<file path="src/rtl/mem_access_unit.sv">
// -----------------------------------------------------------------------------
// mem_access_unit
//
// Load/store front end between the CPU MEM stage and a word-wide data memory.
// It takes one byte, half or word request at a time, checks alignment, drives
// the memory strobes with store data replicated across the lanes, waits for
// DataReady with a timeout, and sign- or zero-extends the load result.
// Little endian: byte offset n maps to lane n (lane 0 = bits 7:0, BE[0]).
//
// Parameters
//   TIMEOUT  max ACCESS cycles spent waiting for DataReady before abort (>=1)
//   CNT_W    width of the timeout counter (must hold TIMEOUT)
//
// Ports
//   Clk, Reset        clock; asynchronous active-high reset
//   Req               request strobe, sampled only in IDLE
//   Wr                1 = store, 0 = load
//   Size              00 byte, 01 half, 10 word, 11 reserved (error)
//   Unsigned          loads: 1 = zero-extend, 0 = sign-extend
//   AddrIn, WData     byte address and right-justified store data
//   RData             load result, held until the next load completes
//   Busy              high from accepted Req until the Done cycle
//   Done, AddrErr     one-cycle completion / error pulses
//   CS, RW, BE, Addr  memory strobes, lane enables, word address
//   DataIn            memory write data, lanes replicated
//   DataOut, DataReady memory read data and completion
//   MemSign           tied 0; all extension is done here
// -----------------------------------------------------------------------------
module mem_access_unit #(
  parameter int TIMEOUT = 16,
  parameter int CNT_W   = 5
) (
  input  logic        Clk,
  input  logic        Reset,
  input  logic        Req,
  input  logic        Wr,
  input  logic [1:0]  Size,
  input  logic        Unsigned,
  input  logic [31:0] AddrIn,
  input  logic [31:0] WData,
  output logic [31:0] RData,
  output logic        Busy,
  output logic        Done,
  output logic        AddrErr,
  output logic        CS,
  output logic        RW,
  output logic [3:0]  BE,
  output logic [31:0] Addr,
  output logic [31:0] DataIn,
  input  logic [31:0] DataOut,
  input  logic        DataReady,
  output logic        MemSign
);

  typedef enum logic [1:0] {
    IDLE   = 2'd0,
    ACCESS = 2'd1,
    ERR    = 2'd2
  } state_t;

  localparam logic [CNT_W-1:0] CNT_LAST = CNT_W'(TIMEOUT - 1);

  state_t           state;
  logic [CNT_W-1:0] cnt;

  // Request fields needed after acceptance; the CPU may change its inputs.
  logic [1:0]       size_q;
  logic             uns_q;
  logic [1:0]       off_q;

  logic             misaligned;
  logic [3:0]       be_next;
  logic [31:0]      din_next;

  logic [7:0]       lane_byte;
  logic [15:0]      lane_half;
  logic [31:0]      load_val;

  assign MemSign = 1'b0;

  // Request decode: alignment check, lane enables and replicated store data.
  // NOTE: every output gets a default first so no path infers a latch.
  always_comb begin
    misaligned = 1'b0;
    be_next    = 4'b0000;
    din_next   = WData;
    case (Size)
      2'b00: begin
        be_next  = 4'b0001 << AddrIn[1:0];
        din_next = {4{WData[7:0]}};
      end
      2'b01: begin
        misaligned = AddrIn[0];
        be_next    = AddrIn[1] ? 4'b1100 : 4'b0011;
        din_next   = {2{WData[15:0]}};
      end
      2'b10: begin
        misaligned = |AddrIn[1:0];
        be_next    = 4'b1111;
        din_next   = WData;
      end
      default: misaligned = 1'b1;
    endcase
  end

  // Load extraction from the latched offset/size; DataOut is valid by the
  // posedge that sees DataReady because memory samples on the negedge.
  always_comb begin
    lane_byte = DataOut[{off_q, 3'b000} +: 8];
    lane_half = off_q[1] ? DataOut[31:16] : DataOut[15:0];
    case (size_q)
      2'b00:   load_val = uns_q ? {24'h000000, lane_byte}
                                : {{24{lane_byte[7]}}, lane_byte};
      2'b01:   load_val = uns_q ? {16'h0000, lane_half}
                                : {{16{lane_half[15]}}, lane_half};
      default: load_val = DataOut;
    endcase
  end

  // NOTE: sequential state uses non-blocking assignments only, so every
  // register samples the pre-edge value of every other register.
  always_ff @(posedge Clk or posedge Reset) begin
    if (Reset) begin
      state   <= IDLE;
      cnt     <= '0;
      size_q  <= 2'b00;
      uns_q   <= 1'b0;
      off_q   <= 2'b00;
      RData   <= 32'h0;
      Busy    <= 1'b0;
      Done    <= 1'b0;
      AddrErr <= 1'b0;
      CS      <= 1'b0;
      RW      <= 1'b0;
      BE      <= 4'b0000;
      Addr    <= 32'h0;
      DataIn  <= 32'h0;
    end else begin
      // Completion flags are single-cycle pulses.
      Done    <= 1'b0;
      AddrErr <= 1'b0;
      case (state)
        IDLE: begin
          if (Req) begin
            Busy   <= 1'b1;
            size_q <= Size;
            uns_q  <= Unsigned;
            off_q  <= AddrIn[1:0];
            if (misaligned) begin
              state <= ERR;
            end else begin
              state  <= ACCESS;
              CS     <= 1'b1;
              RW     <= Wr;
              Addr   <= {AddrIn[31:2], 2'b00};
              BE     <= be_next;
              DataIn <= din_next;
              cnt    <= '0;
            end
          end
        end
        ACCESS: begin
          if (DataReady) begin
            state <= IDLE;
            CS    <= 1'b0;
            BE    <= 4'b0000;
            Busy  <= 1'b0;
            Done  <= 1'b1;
            if (!RW) RData <= load_val;
          end else if (cnt == CNT_LAST) begin
            state <= ERR;
            CS    <= 1'b0;
            BE    <= 4'b0000;
          end else begin
            cnt <= cnt + 1'b1;
          end
        end
        ERR: begin
          state   <= IDLE;
          Done    <= 1'b1;
          AddrErr <= 1'b1;
          Busy    <= 1'b0;
        end
        default: state <= IDLE;
      endcase
    end
  end

endmodule

</file>
<file path="config.mk">
export PLATFORM = asap7
export DESIGN_NAME = mem_access_unit
export DESIGN_NICKNAME = d
export VERILOG_FILES = /design/src/rtl/mem_access_unit.sv
export SDC_FILE = /design/constraint.sdc
export NUM_CORES = 1
export LEC_CHECK = 0
export BUFFER_PORTS_ARGS = -buffer_cell BUFx2_ASAP7_75t_R
export CAP_MARGIN = 10
export CORE_MARGIN = 1.5
export CORE_UTILIZATION = 34
export CORNER = TC
export CTS_CLUSTER_DIAMETER = 5
export DETAILED_ROUTE_END_ITERATION = 7
export GPL_TIMING_DRIVEN = 0
export PLACE_DENSITY = 0.67
export RECOVER_POWER = 50
export SYNTH_ARGS = -nofsm -noshare
export SYNTH_HDL_FRONTEND = slang
export SYNTH_SLANG_ARGS = --single-unit
</file>
<file path="constraint.sdc">
# times in ps, capacitances in fF
create_clock -name Clk -period 440 [get_ports Clk]
set_input_delay 44 -clock Clk [delete_from_list [all_inputs] [get_ports Clk]]
set_output_delay 44 -clock Clk [all_outputs]
set_load 1 [all_outputs]
</file>
# --- After elaboration in Yosys (flattened, before gate mapping) ---
# Index checks and enable logic that the tools add are counted.
op_classes:
  bitwise_logic: 2
  add_sub_neg: 1
  reduce_logical: 13
  shifts: 2
  muxes: 34
  eq_ne: 12
op_table:
  columns: ["cell", "count"]
  rows:
  - ["one-hot mux 32 bit (2 select lines)", 2]
  - ["two-way mux 32 bit", 2]
  - ["variable part select 32 x 6 -> 8 bit", 1]
  - ["two-way mux 4 bit", 5]
  - ["two-way mux 5 bit", 4]
  - ["two-way mux 16 bit", 1]
  - ["one-hot mux 4 bit (3 select lines)", 1]
  - ["inequality test 2 bit, second input constant", 5]
  - ["one-hot mux 5 bit (2 select lines)", 1]
  - ["AND reduction 3 bit", 3]
  - ["two-way mux 1 bit", 8]
  - ["two-way mux 2 bit", 4]
  - ["one-hot mux 4 bit (2 select lines)", 1]
  - ["equality test 2 x 1 -> 1 bit, second input constant", 3]
  - ["logical NOT 2 bit", 3]
  - ["one-hot mux 1 bit (3 select lines)", 2]
  - ["adder 5 x 1 -> 5 bit, second input constant", 1]
  - ["equality test 5 x 4 -> 1 bit, second input constant", 1]
  - ["AND reduction 5 bit", 1]
  - ["equality test 2 bit, second input constant", 2]
  - ["one-hot mux 1 bit (2 select lines)", 2]
  - ["one-hot mux 2 bit (2 select lines)", 1]
  - ["AND reduction 2 bit", 2]
  - ["AND reduction 4 bit", 1]
  - ["other kinds (6)", 7]
totals:
  input_bits: 104
  out_inout_bits: 106
  wordCells: 78
  ff_bits: 115

# --- Depth between registers and ports, before layout ---
# Gate-level depths: netlist of run 1.
depth:
  depth_word: 5
  depth_mapped: 8
  mapped_depth_nobuf: 5

# --- Least setup slack after synthesis of run 1 ---
# Ideal clock, no wire load.
synth_timing:
  path_kind: "reg-to-reg"
  start: "reg state[0]"
  end: "reg Addr[29]"
  required_time_ps: 421.2
  setup_slack_ps: 166.6
  setup_ps: 18.8
  t_arrival_ps: 254.7
  n_path_buf: 2
  path_stages_with_launch: 7
  synth_period_minus_slack_ps: 273.4
  cell_sequence: "DFFASRHQNx1 > NAND2x1 > OR2x2 > BUFx2 > BUFx2 > OR3x1 > OA21x2"
synth_between:
  elab_chain_len: 2
synth_rtl:
  columns: ["element", "line_no", "rtl"]
  rows:
  - ["start, declared", "63", "state_t state;"]
  - ["start signal, assigned", "124", "state <= IDLE;"]
  - ["start signal, assigned", "150", "state <= ERR;"]
  - ["start signal, assigned", "152", "state <= ACCESS;"]
  - ["logical NOT 2 bit", "142", "case (state)"]
  - ["AND reduction 3 bit (no line)", null, null]
  - ["end signal, assigned", "155", "Addr <= {AddrIn[31:2], 2'b00};"]
  - ["end, declared", "48", "output logic [31:0] Addr,"]
# Every way passes these cells.
# A chain may end at the register's enable or synchronous reset.

# --- Worst setup path in the final report of run 1 ---
layout_timing:
  start: "reg state[0]"
  end: "reg Addr[5]"
# The elaborated chain is that of the path after synthesis.

==> results of run 1 <==
-- layout make-up --
type                       count  area, sq um  share of cell area, %
buffer                        41         3.41                   2.79
multi-input combinational    370         36.6                   30.0
timing repair buffer         269         19.6                   16.0
tie                          118         5.16                   4.22
clock inverter                13         1.47                   1.21
tap                          118         3.44                   2.82
sequential                   115         43.6                   35.7
inverter                     122         5.37                   4.39
clock buffer                  19         3.51                   2.88
-- cell usage after synthesis (all sizes together) (2+ instances only) --
library cell	count
OAI21	4
BUF	41
OR3	52
OAI22	4
OA211	10
OR4	2
INV	122
AO222	7
AND3	2
AOI21	6
AOI22	16
NOR2	4
AND2	54
OR2	20
DFFASRHQN	115
OA21	87
AO21	57
NAND2	36
AND4	2
-- cell families after synthesis --
group | Yosys count | synth area share, %
compound gates | 196 | 23.7
other cells | 2 | 0.0982
simple gates | 174 | 17.4
flops | 115 | 48.9
buf+inv | 163 | 9.85
-- worst min-delay path, delay by kind of cell --
family	cells	cell delay, ps
compound gates	2	21
buf+inv	2	34
-- metal layers --
metal  global-route usage (%)  up-vias
M7                          0        -
M1                          -     2807
M5                       2.97        0
M6                          0        0
M3                       14.9      451
M4                       3.79      114
M2                       17.3     3944
-- layout by cell type, fill, tap and decap left out, types with 2 or more instances in the layout --
cell           n
DFFASRHQNx1  115
AND2x2        54
INVx2          2
BUFx10        16
BUFx3         11
TIEHIx1      115
AND4x1         2
OR2x2         20
AOI22x1       16
OAI22x1        4
BUFx6f         3
NOR2x1         3
NAND2x1       35
OAI21x1        4
TIELOx1        3
AO21x1        56
BUFx2        297
INVx4          3
OR4x1          2
INVx5          5
OA21x2        87
OA211x2       10
INVx6          2
INVx1        120
INVx3          2
AO222x2        7
OR3x1         52
AOI21x1        6
AND3x1         2
-- power breakdown --
group	leakage [nW]	switching [mW]	internal (mW)
sequential	20.9	0.0631	0.454
combinational	59.2	0.243	0.288
clock	6.72	0.151	0.179
-- worst paths after layout --
kind	start	endpoint	slack, ps	cells past startpoint
max	state[0]	Addr[5]	121	6
min	DataOut[9]	RData[9]	4	4
max reg2reg	state[0]	Addr[5]	121	6
min reg2reg	cnt[4]	cnt[4]	56	1
max in group asynchronous	Reset	size_q[0]	189	5
min in group asynchronous	Reset	Addr[5]	57	4
-- state kept, by name (all words and copies together), names as in the netlist --
register	flops
DataIn	32
cnt	5
CS	1
Addr	30
state	2
off_q	2
uns_q	1
Busy	1
AddrErr	1
RData	32
RW	1
Done	1
size_q	2
BE	4
-- timing repair --
action | 4_1_cts | 5_1_grt
endpoints found under the hold margin | 63 | 29
resized for setup | 0 | 0
hold buffers | 34 | 29
==> impl_metrics.json, run 1 <==
{
  "cts_setup_buffers": 0,
  "criticalPathCategory": "register to register",
  "finalCriticalPeriod_ps": 319,
  "synthTopCellsByArea": "DFFASRHQNx1 49%, OA21x2 10%, INVx1 5.9%",
  "place_area_sq_um": 113,
  "ys_seq_area_share_pct": 48.9,
  "syn2layout_area_growth_pct": 37.2,
  "grt_pass1_wl_microns": 3660,
  "power.total_mw": 1.38,
  "grt.total_usage_pct": 7.88,
  "clockBufferDepth": 2,
  "ir_worst_vdd_mv": 4.34,
  "dr.pass1.iters": 4,
  "initial_core_util_pct": 34.6,
  "fin_crit_sh_pct": 72.6,
  "fill_cells": 1445,
  "crit_buf_inv": 2,
  "crit_required_ps": 504,
  "stdcell_count": 1185,
  "ys.warnings.count": 1,
  "worst_pin_slew_ps": 273,
  "cts_tree": "built",
  "syn_avg_cell_area_sq_um": 0.137,
  "ant_nets": 0,
  "cp_top_family": "simple AND/OR/NAND/NOR gates",
  "finalHoldViolations": 0,
  "yosysTopAreaCellShare_pct": 48.9,
  "hp-class": "primary input to register",
  "drc_errors": 0,
  "maxUsedRoutingLayer": "M5",
  "drive_above_1_share_pct": 49.4,
  "worst_setup_path_end_kind": "register",
  "gr-total-overflow": 0,
  "nets": 1158,
  "die_h_microns": 19.2,
  "grt_pass1_vias": 6745,
  "m3_length_microns": 1110,
  "cpPeakStageDelay_ps": 84,
  "die_w_microns": 19.2,
  "clk_latency_ps": 84,
  "clock_sinks": 115,
  "cts-root-buf": "BUFx4",
  "final_max_slew_viol_count": 0,
  "ios": 210,
  "setup_slack_ps": 121,
  "slowest_stage": "DFFASRHQNx1",
  "p_per_area_nw_per_um2": 11300,
  "m4_length_microns": 283,
  "die_area_sq_um": 368,
  "drt_iter0_markers": 138,
  "fin_skew_ps": 5.56,
  "place_hpwl_microns": 1920,
  "ys_ff_latch": 115,
  "status": "completed",
  "via_count": 7316,
  "clk_pin_slew_ps": 16,
  "grt_max_degree": 46,
  "final_cell_area_sq_um": 122,
  "synth_cell_type_count": 35,
  "gp_congestion": 0.550,
  "cap_violations": 0,
  "slew-limit-headroom_pct": 14.7,
  "crit_chain": "NAND2x1 > OR2x2 > BUFx2 > BUFx2 > OR3x1 > OA21x2",
  "leakagePower_nw": 86.8,
  "cp_max_fo": 10,
  "cts_buffers": 17,
  "fmax_ghz": 3.13,
  "crit_top_cell": "BUFx2",
  "port_buffers": 204,
  "wirelength_microns": 2420,
  "cp_data_arrival_time_ps": 383,
  "viasPerCell": 6.17,
  "antennaDiodeCount": 0,
  "fp-row-count": 59,
  "core-area_sq_um": 257,
  "synth_ff_type": "DFFASRHQNx1",
  "wl_per_cell_microns": 2.04,
  "place_ws_ps": 129,
  "drt-m2-wl_microns": 902,
  "syn_area_sq_um": 89.1,
  "rsz0062_at_grt": "no",
  "htreeDepth": 4,
  "yosysTopAreaCell": "DFFASRHQNx1",
  "hold_ws_ps": 3.82,
  "fin_util_pct": 47.5,
  "setup_viol": 0,
  "dp.cells": 1090,
  "tns_ps": 0,
  "netlist_instances": 650,
  "start_kind": "register",
  "ys_async_sr_fraction_pct": 100
}
No activity file was read; power rests on OpenSTA's default activity.
==> run 2: changes to the inputs <==
==> constraint.sdc (replaced) <==
# times in ps, capacitances in fF
create_clock -name Clk -period 310 [get_ports Clk]
set_input_delay 31 -clock Clk [delete_from_list [all_inputs] [get_ports Clk]]
set_output_delay 31 -clock Clk [all_outputs]
set_load 1 [all_outputs]
==> run 2 against run 1 <==
Against the previous run:
- hold slack improved by 0.46 ps
- total power rose by 43%
- non-clock buffer count rose by 49
- critical path depth rose by 1
- clock skew rose by 0.70 ps
- worst setup slack got worse by 99 ps
- routed wire length rose by 3.4%
- sequential power rose by 42%
- global-route usage rose by 0.26 points
- largest power group unchanged
- fmax rose by 11%
==> impl_metrics.json, run 2 (synthesis results as in run 1) <==
{
  "status": "completed",
  "slew-limit-headroom_pct": 1.48,
  "die_area_sq_um": 368,
  "setup_slack_ps": 21.6,
  "ant_nets": 0,
  "core-area_sq_um": 257,
  "fmax_ghz": 3.47,
  "crit_chain": "BUFx6f > NAND2x2 > OR2x2 > BUFx2 > BUFx2 > OR3x1 > OA21x2",
  "rsz0062_at_grt": "no",
  "wirelength_microns": 2510,
  "cts-root-buf": "BUFx4",
  "cpPeakStageDelay_ps": 60,
  "place_hpwl_microns": 1910,
  "port_buffers": 204,
  "hp-class": "primary input to register",
  "die_w_microns": 19.2,
  "tns_ps": 0,
  "slowest_stage": "DFFASRHQNx1",
  "viasPerCell": 6.13,
  "comb_power_share_pct": 39.6,
  "r2r_cells": 7,
  "dr.pass1.iters": 3,
  "drt_iter0_markers": 168,
  "m3_length_microns": 1170,
  "finalHoldViolations": 0,
  "criticalPathCategory": "register to register",
  "cap_violations": 0,
  "r2r_start": "state[0]",
  "finalCriticalPeriod_ps": 288,
  "via_count": 7556,
  "stdcell_count": 1233,
  "cts_tree": "built",
  "die_h_microns": 19.2,
  "leakagePower_nw": 91.5,
  "initial_core_util_pct": 34.6,
  "layout_commonest_cell": "BUFx2",
  "clk_latency_ps": 84,
  "drc_errors": 0,
  "top_regs": "DataIn (32), RData (32), Addr (30)",
  "clockBufferDepth": 2,
  "fp-row-count": 59,
  "drive_above_1_share_pct": 51.7,
  "layout_common_cells": "341 x BUFx2, 120 x INVx1, 115 x DFFASRHQNx1, 115 x TIEHIx1, 87 x OA21x2",
  "crit_required_ps": 373,
  "worstSetupEndpoint": "Addr[6]",
  "cp_max_fo": 10,
  "cts_buffers": 17,
  "place_ws_ps": -2.52,
  "setup.worst_path.start": "state[0]",
  "worst_pin_slew_ps": 315,
  "r2r_end": "Addr[6]",
  "start_kind": "register",
  "register_area_sq_um": 43.6,
  "dp.cells": 1090,
  "setup_viol": 0,
  "grt_max_degree": 45,
  "sw_frac_of_total_pct": 33.2,
  "fill_cells": 1327,
  "p_int_mw": 1.32,
  "p_per_area_nw_per_um2": 15600,
  "antennaDiodeCount": 0,
  "worst_setup_path_end_kind": "register",
  "crit_top_cell": "BUFx2",
  "grt_pass1_vias": 7029,
  "gp_congestion": 0.559,
  "cp_data_arrival_time_ps": 351,
  "wl_per_cell_microns": 2.03,
  "switching_power_mw": 0.657,
  "grt_pass1_wl_microns": 3800,
  "fin_crit_sh_pct": 93.0,
  "clk_pin_slew_ps": 15,
  "htreeDepth": 4,
  "final_max_slew_viol_count": 0,
  "fin_util_pct": 49.2,
  "multiInputGateArea_sq_um": 36.7,
  "nets": 1207,
  "ios": 210,
  "clock_sinks": 115,
  "fin_skew_ps": 6.26,
  "grt.total_usage_pct": 8.14,
  "clockPowerShare_pct": 23.4,
  "drt-m2-wl_microns": 923,
  "gr-total-overflow": 0,
  "power.total_mw": 1.98,
  "syn2layout_area_growth_pct": 42.0,
  "pwr-share-seq_pct": 37.0,
  "ir_worst_vdd_mv": 6.13,
  "r2r_slack_ps": 22,
  "m4_length_microns": 292
}
-- run 2: timing repair --
item,in CTS,in global routing
hold buffers,110,1
endpoints found under the setup margin,10,11
setup buffers,0,1
gates resized for setup,1,0
endpoints found under the hold margin,125,1
-- run 2: power by group through the flow --
stage	registers, mW	clock network, mW	logic [mW]
6_report	0.732	0.463	0.783
3_5_place_dp	0.741	0	0.751
5_1_grt	0.740	0.484	0.828
4_1_cts	0.733	0.470	0.786
3_3_place_gp	0.741	0	0.746
2_1_floorplan	0.731	0	0.496
-- run 2: cell type report --
cell class                      count  area share [%]
Buffer                             41            2.70
Clock buffer                       17            2.66
Clock inverter                     14            1.20
Inverter                          122            4.24
Multi-Input combinational cell    370            29.0
Sequential cell                   115            34.5
Tap cell                          118            2.72
Tie cell                          118            4.08
Timing Repair Buffer              318            19.0
-- run 2: worst min-delay path by stage --
stage                 from         to  slack [ps]  cells after the start
2_1_floorplan  DataOut[10]  RData[10]          38                      2
5_1_grt          AddrIn[0]   off_q[0]         0.6                      3
6_report         AddrIn[0]   off_q[0]           4                      3
4_1_cts          AddrIn[0]   off_q[0]         0.3                      3
3_5_place_dp        cnt[4]     cnt[4]          55                      1
3_3_place_gp        cnt[4]     cnt[4]          56                      1
-- run 2: critical path, delay by kind of cell, from the launching register on --
family,cells,cell delay [ps]
DFF,1,60
buffers and inverters,3,106
AOI/OAI and AO/OA,1,21
and+or+nand+nor,3,76
-- run 2: stage by stage --
| step | hold WS (ps) | instance area (sq um) |
|---|---|---|
| after detailed placement | 55.3 | 113 |
| final | 4.28 | 127 |
| after floorplan | 38.3 | 94.2 |
| after global routing | 0.573 | 127 |
| after CTS | 0.308 | 126 |
| after global placement | 56.2 | 112 |
-- run 2: per-layer routing --
layer | global-route usage (%) | vias up | share of wire (%)
M6 | 0 | 0 | 0
M5 | 2.47 | 0 | 4.6
M7 | 0 | - | 0
M3 | 15.9 | 502 | 47
M2 | 18.0 | 4031 | 37
M1 | - | 2904 | -
M4 | 3.67 | 119 | 12
==> run 3: changes to the inputs <==
--- a/config.mk
+++ b/config.mk
@@ -7,9 +7,10 @@
 export LEC_CHECK = 0
 export BUFFER_PORTS_ARGS = -buffer_cell BUFx2_ASAP7_75t_R
 export CAP_MARGIN = 10
-export CORE_MARGIN = 1.5
+export CORE_ASPECT_RATIO = 0.9
 export CORE_UTILIZATION = 34
 export CORNER = TC
+export CTS_BUF_LIST = BUFx16f_ASAP7_75t_R
 export CTS_CLUSTER_DIAMETER = 5
 export DETAILED_ROUTE_END_ITERATION = 7
 export GPL_TIMING_DRIVEN = 0
==> run 3 against run 2 <==
Against the previous run:
- sequential power about the same
- global-route usage is 0.48 points higher
- hold slack worse by 0.96 ps
- sequential share of layout area rose by 1.8 points
- combinational power is 4.2% lower
- fmax decreased by 4.1%
- register-to-register slack worse by 12 ps
- worst setup slack got worse by 12 ps
- clock-buffer cell count did not move
- first-iteration DRC count down 4.8%
- cell count decreased by 8.6%
- critical endpoint is now Addr[9]
==> impl_metrics.json, run 3 (synthesis results as in run 1) <==
{
  "cp_data_arrival_time_ps": 337,
  "cts-root-buf": "BUFx16f",
  "clk_pin_slew_ps": 12,
  "p_per_area_nw_per_um2": 17700,
  "cp_max_fo": 10,
  "initial_core_util_pct": 34.6,
  "fp-row-count": 56,
  "layout_common_cells": "242 x BUFx2, 120 x INVx1, 115 x DFFASRHQNx1, 115 x TIEHIx1, 87 x OA21x2",
  "via_count": 7358,
  "crit_required_ps": 346,
  "clock_sinks": 115,
  "fmax_ghz": 3.33,
  "ir_worst_vdd_mv": 5.84,
  "grt_pass1_wl_microns": 3590,
  "fin_skew_ps": 8.52,
  "cap_violations": 0,
  "slew-limit-headroom_pct": 27.4,
  "fin_util_pct": 46.8,
  "worst_setup_path_end_kind": "register",
  "setup_viol": 0,
  "ant_nets": 0,
  "antennaDiodeCount": 0,
  "drt_iter0_markers": 160,
  "die_h_microns": 17.4,
  "drt-m2-wl_microns": 921,
  "m3_length_microns": 1050,
  "leakagePower_nw": 86.9,
  "wl_per_cell_microns": 2.07,
  "port_buffers": 204,
  "gp_congestion": 0.574,
  "htreeDepth": 4,
  "power.total_mw": 2.13,
  "die_w_microns": 19.1,
  "cts_buffers": 17,
  "nets": 1106,
  "m4_length_microns": 242,
  "die_area_sq_um": 331,
  "wirelength_microns": 2340,
  "hp-class": "primary input to register",
  "gr-total-overflow": 0,
  "clk_latency_ps": 61,
  "criticalPathCategory": "register to register",
  "grt.total_usage_pct": 8.61,
  "cts_tree": "built",
  "drive_above_1_share_pct": 46.9,
  "final_max_slew_viol_count": 0,
  "finalHoldViolations": 0,
  "grt_pass1_vias": 6809,
  "top_regs": "DataIn (32), RData (32), Addr (30)",
  "grt_max_degree": 46,
  "finalCriticalPeriod_ps": 301,
  "maxUsedRoutingLayer": "M5",
  "dr.pass1.iters": 4,
  "tns_ps": 0,
  "place_area_sq_um": 113,
  "clockBufferDepth": 2,
  "fin_crit_sh_pct": 97.0,
  "ios": 210,
  "start_kind": "register",
  "stdcell_count": 1127,
  "drc_errors": 0,
  "viasPerCell": 6.53,
  "syn2layout_area_growth_pct": 35.1,
  "dp.cells": 1084,
  "status": "completed",
  "final_cell_area_sq_um": 120,
  "worst_pin_slew_ps": 232,
  "layout_commonest_cell": "BUFx2",
  "core-area_sq_um": 257,
  "place_hpwl_microns": 1810
}
[run 3: cell count changes in the layout (fill, tap and decap cells not counted), moves of 2 or more]
cell / previous run / this run
INVx2: 2 / 4
BUFx24: 2 / 0
BUFx16f: 0 / 17
INVx6: 1 / 3
INVx5: 6 / 3
BUFx2: 341 / 242
BUFx10: 16 / 0
[run 3: metal layers]
metal  vias to the layer above  track usage [%]
M1                        2703                -
M2                        3974             21.0
M3                         543             15.9
M4                         138             2.46
M5                           0             3.15
M6                           0                0
M7                           -                0
[run 3: final cells by class]
class	instances	area (sq um)
buffer	41	3.41
timing repair buffer	217	15.8
clock inverter	15	1.56
clock buffer	17	5.45
fill	1361	137
sequential	115	43.6
multi-input combinational	370	36.7
tie	118	5.16
inverter	122	5.37
tap	112	3.27
[run 3: worst paths after layout]
check | from | end | slack [ps] | cells after the start
max | state[0] | Addr[9] | 9 | 6
min | DataReady | cnt[0] | 3 | 3
max reg2reg | state[0] | Addr[9] | 9 | 6
min reg2reg | cnt[4] | cnt[4] | 56 | 1
max in group asynchronous | Reset | DataIn[13] | 81 | 4
min in group asynchronous | Reset | Addr[15] | 45 | 3
[run 3: critical path, cell delays in order (launching register included)]
cell and delay, ps:
DFFASRHQNx1 80, NAND2x2 33, OR2x2 35, BUFx2 36
BUFx2 42, OR3x1 24, OA21x2 21
[run 3: where the power goes]
part,leakage [nW],total (mW),switching [mW],internal [mW]
Combinational,55.7,0.750,0.348,0.402
Sequential,20.9,0.735,0.0883,0.646
Clock,10.3,0.641,0.243,0.398
Total,86.9,2.13,0.680,1.45
[run 3: what timing repair did]
item | in CTS | in global routing
hold buffers | 10 | 0
pin swaps | 0 | 0
gates resized for setup | 1 | 0
gates cloned | 0 | 0
hold endpoints to repair | 34 | 0
setup endpoints to repair | 10 | 10
setup buffers | 0 | 1
[run 3: metrics by stage]
stage	setup WS, ps	hold WS (ps)
finish	9.34	3.31
global route	-0.399	3.32
CTS	1.57	0.281
detailed placement	3.09	55.3
global placement	2.79	56.1
floorplan	36.6	38.3
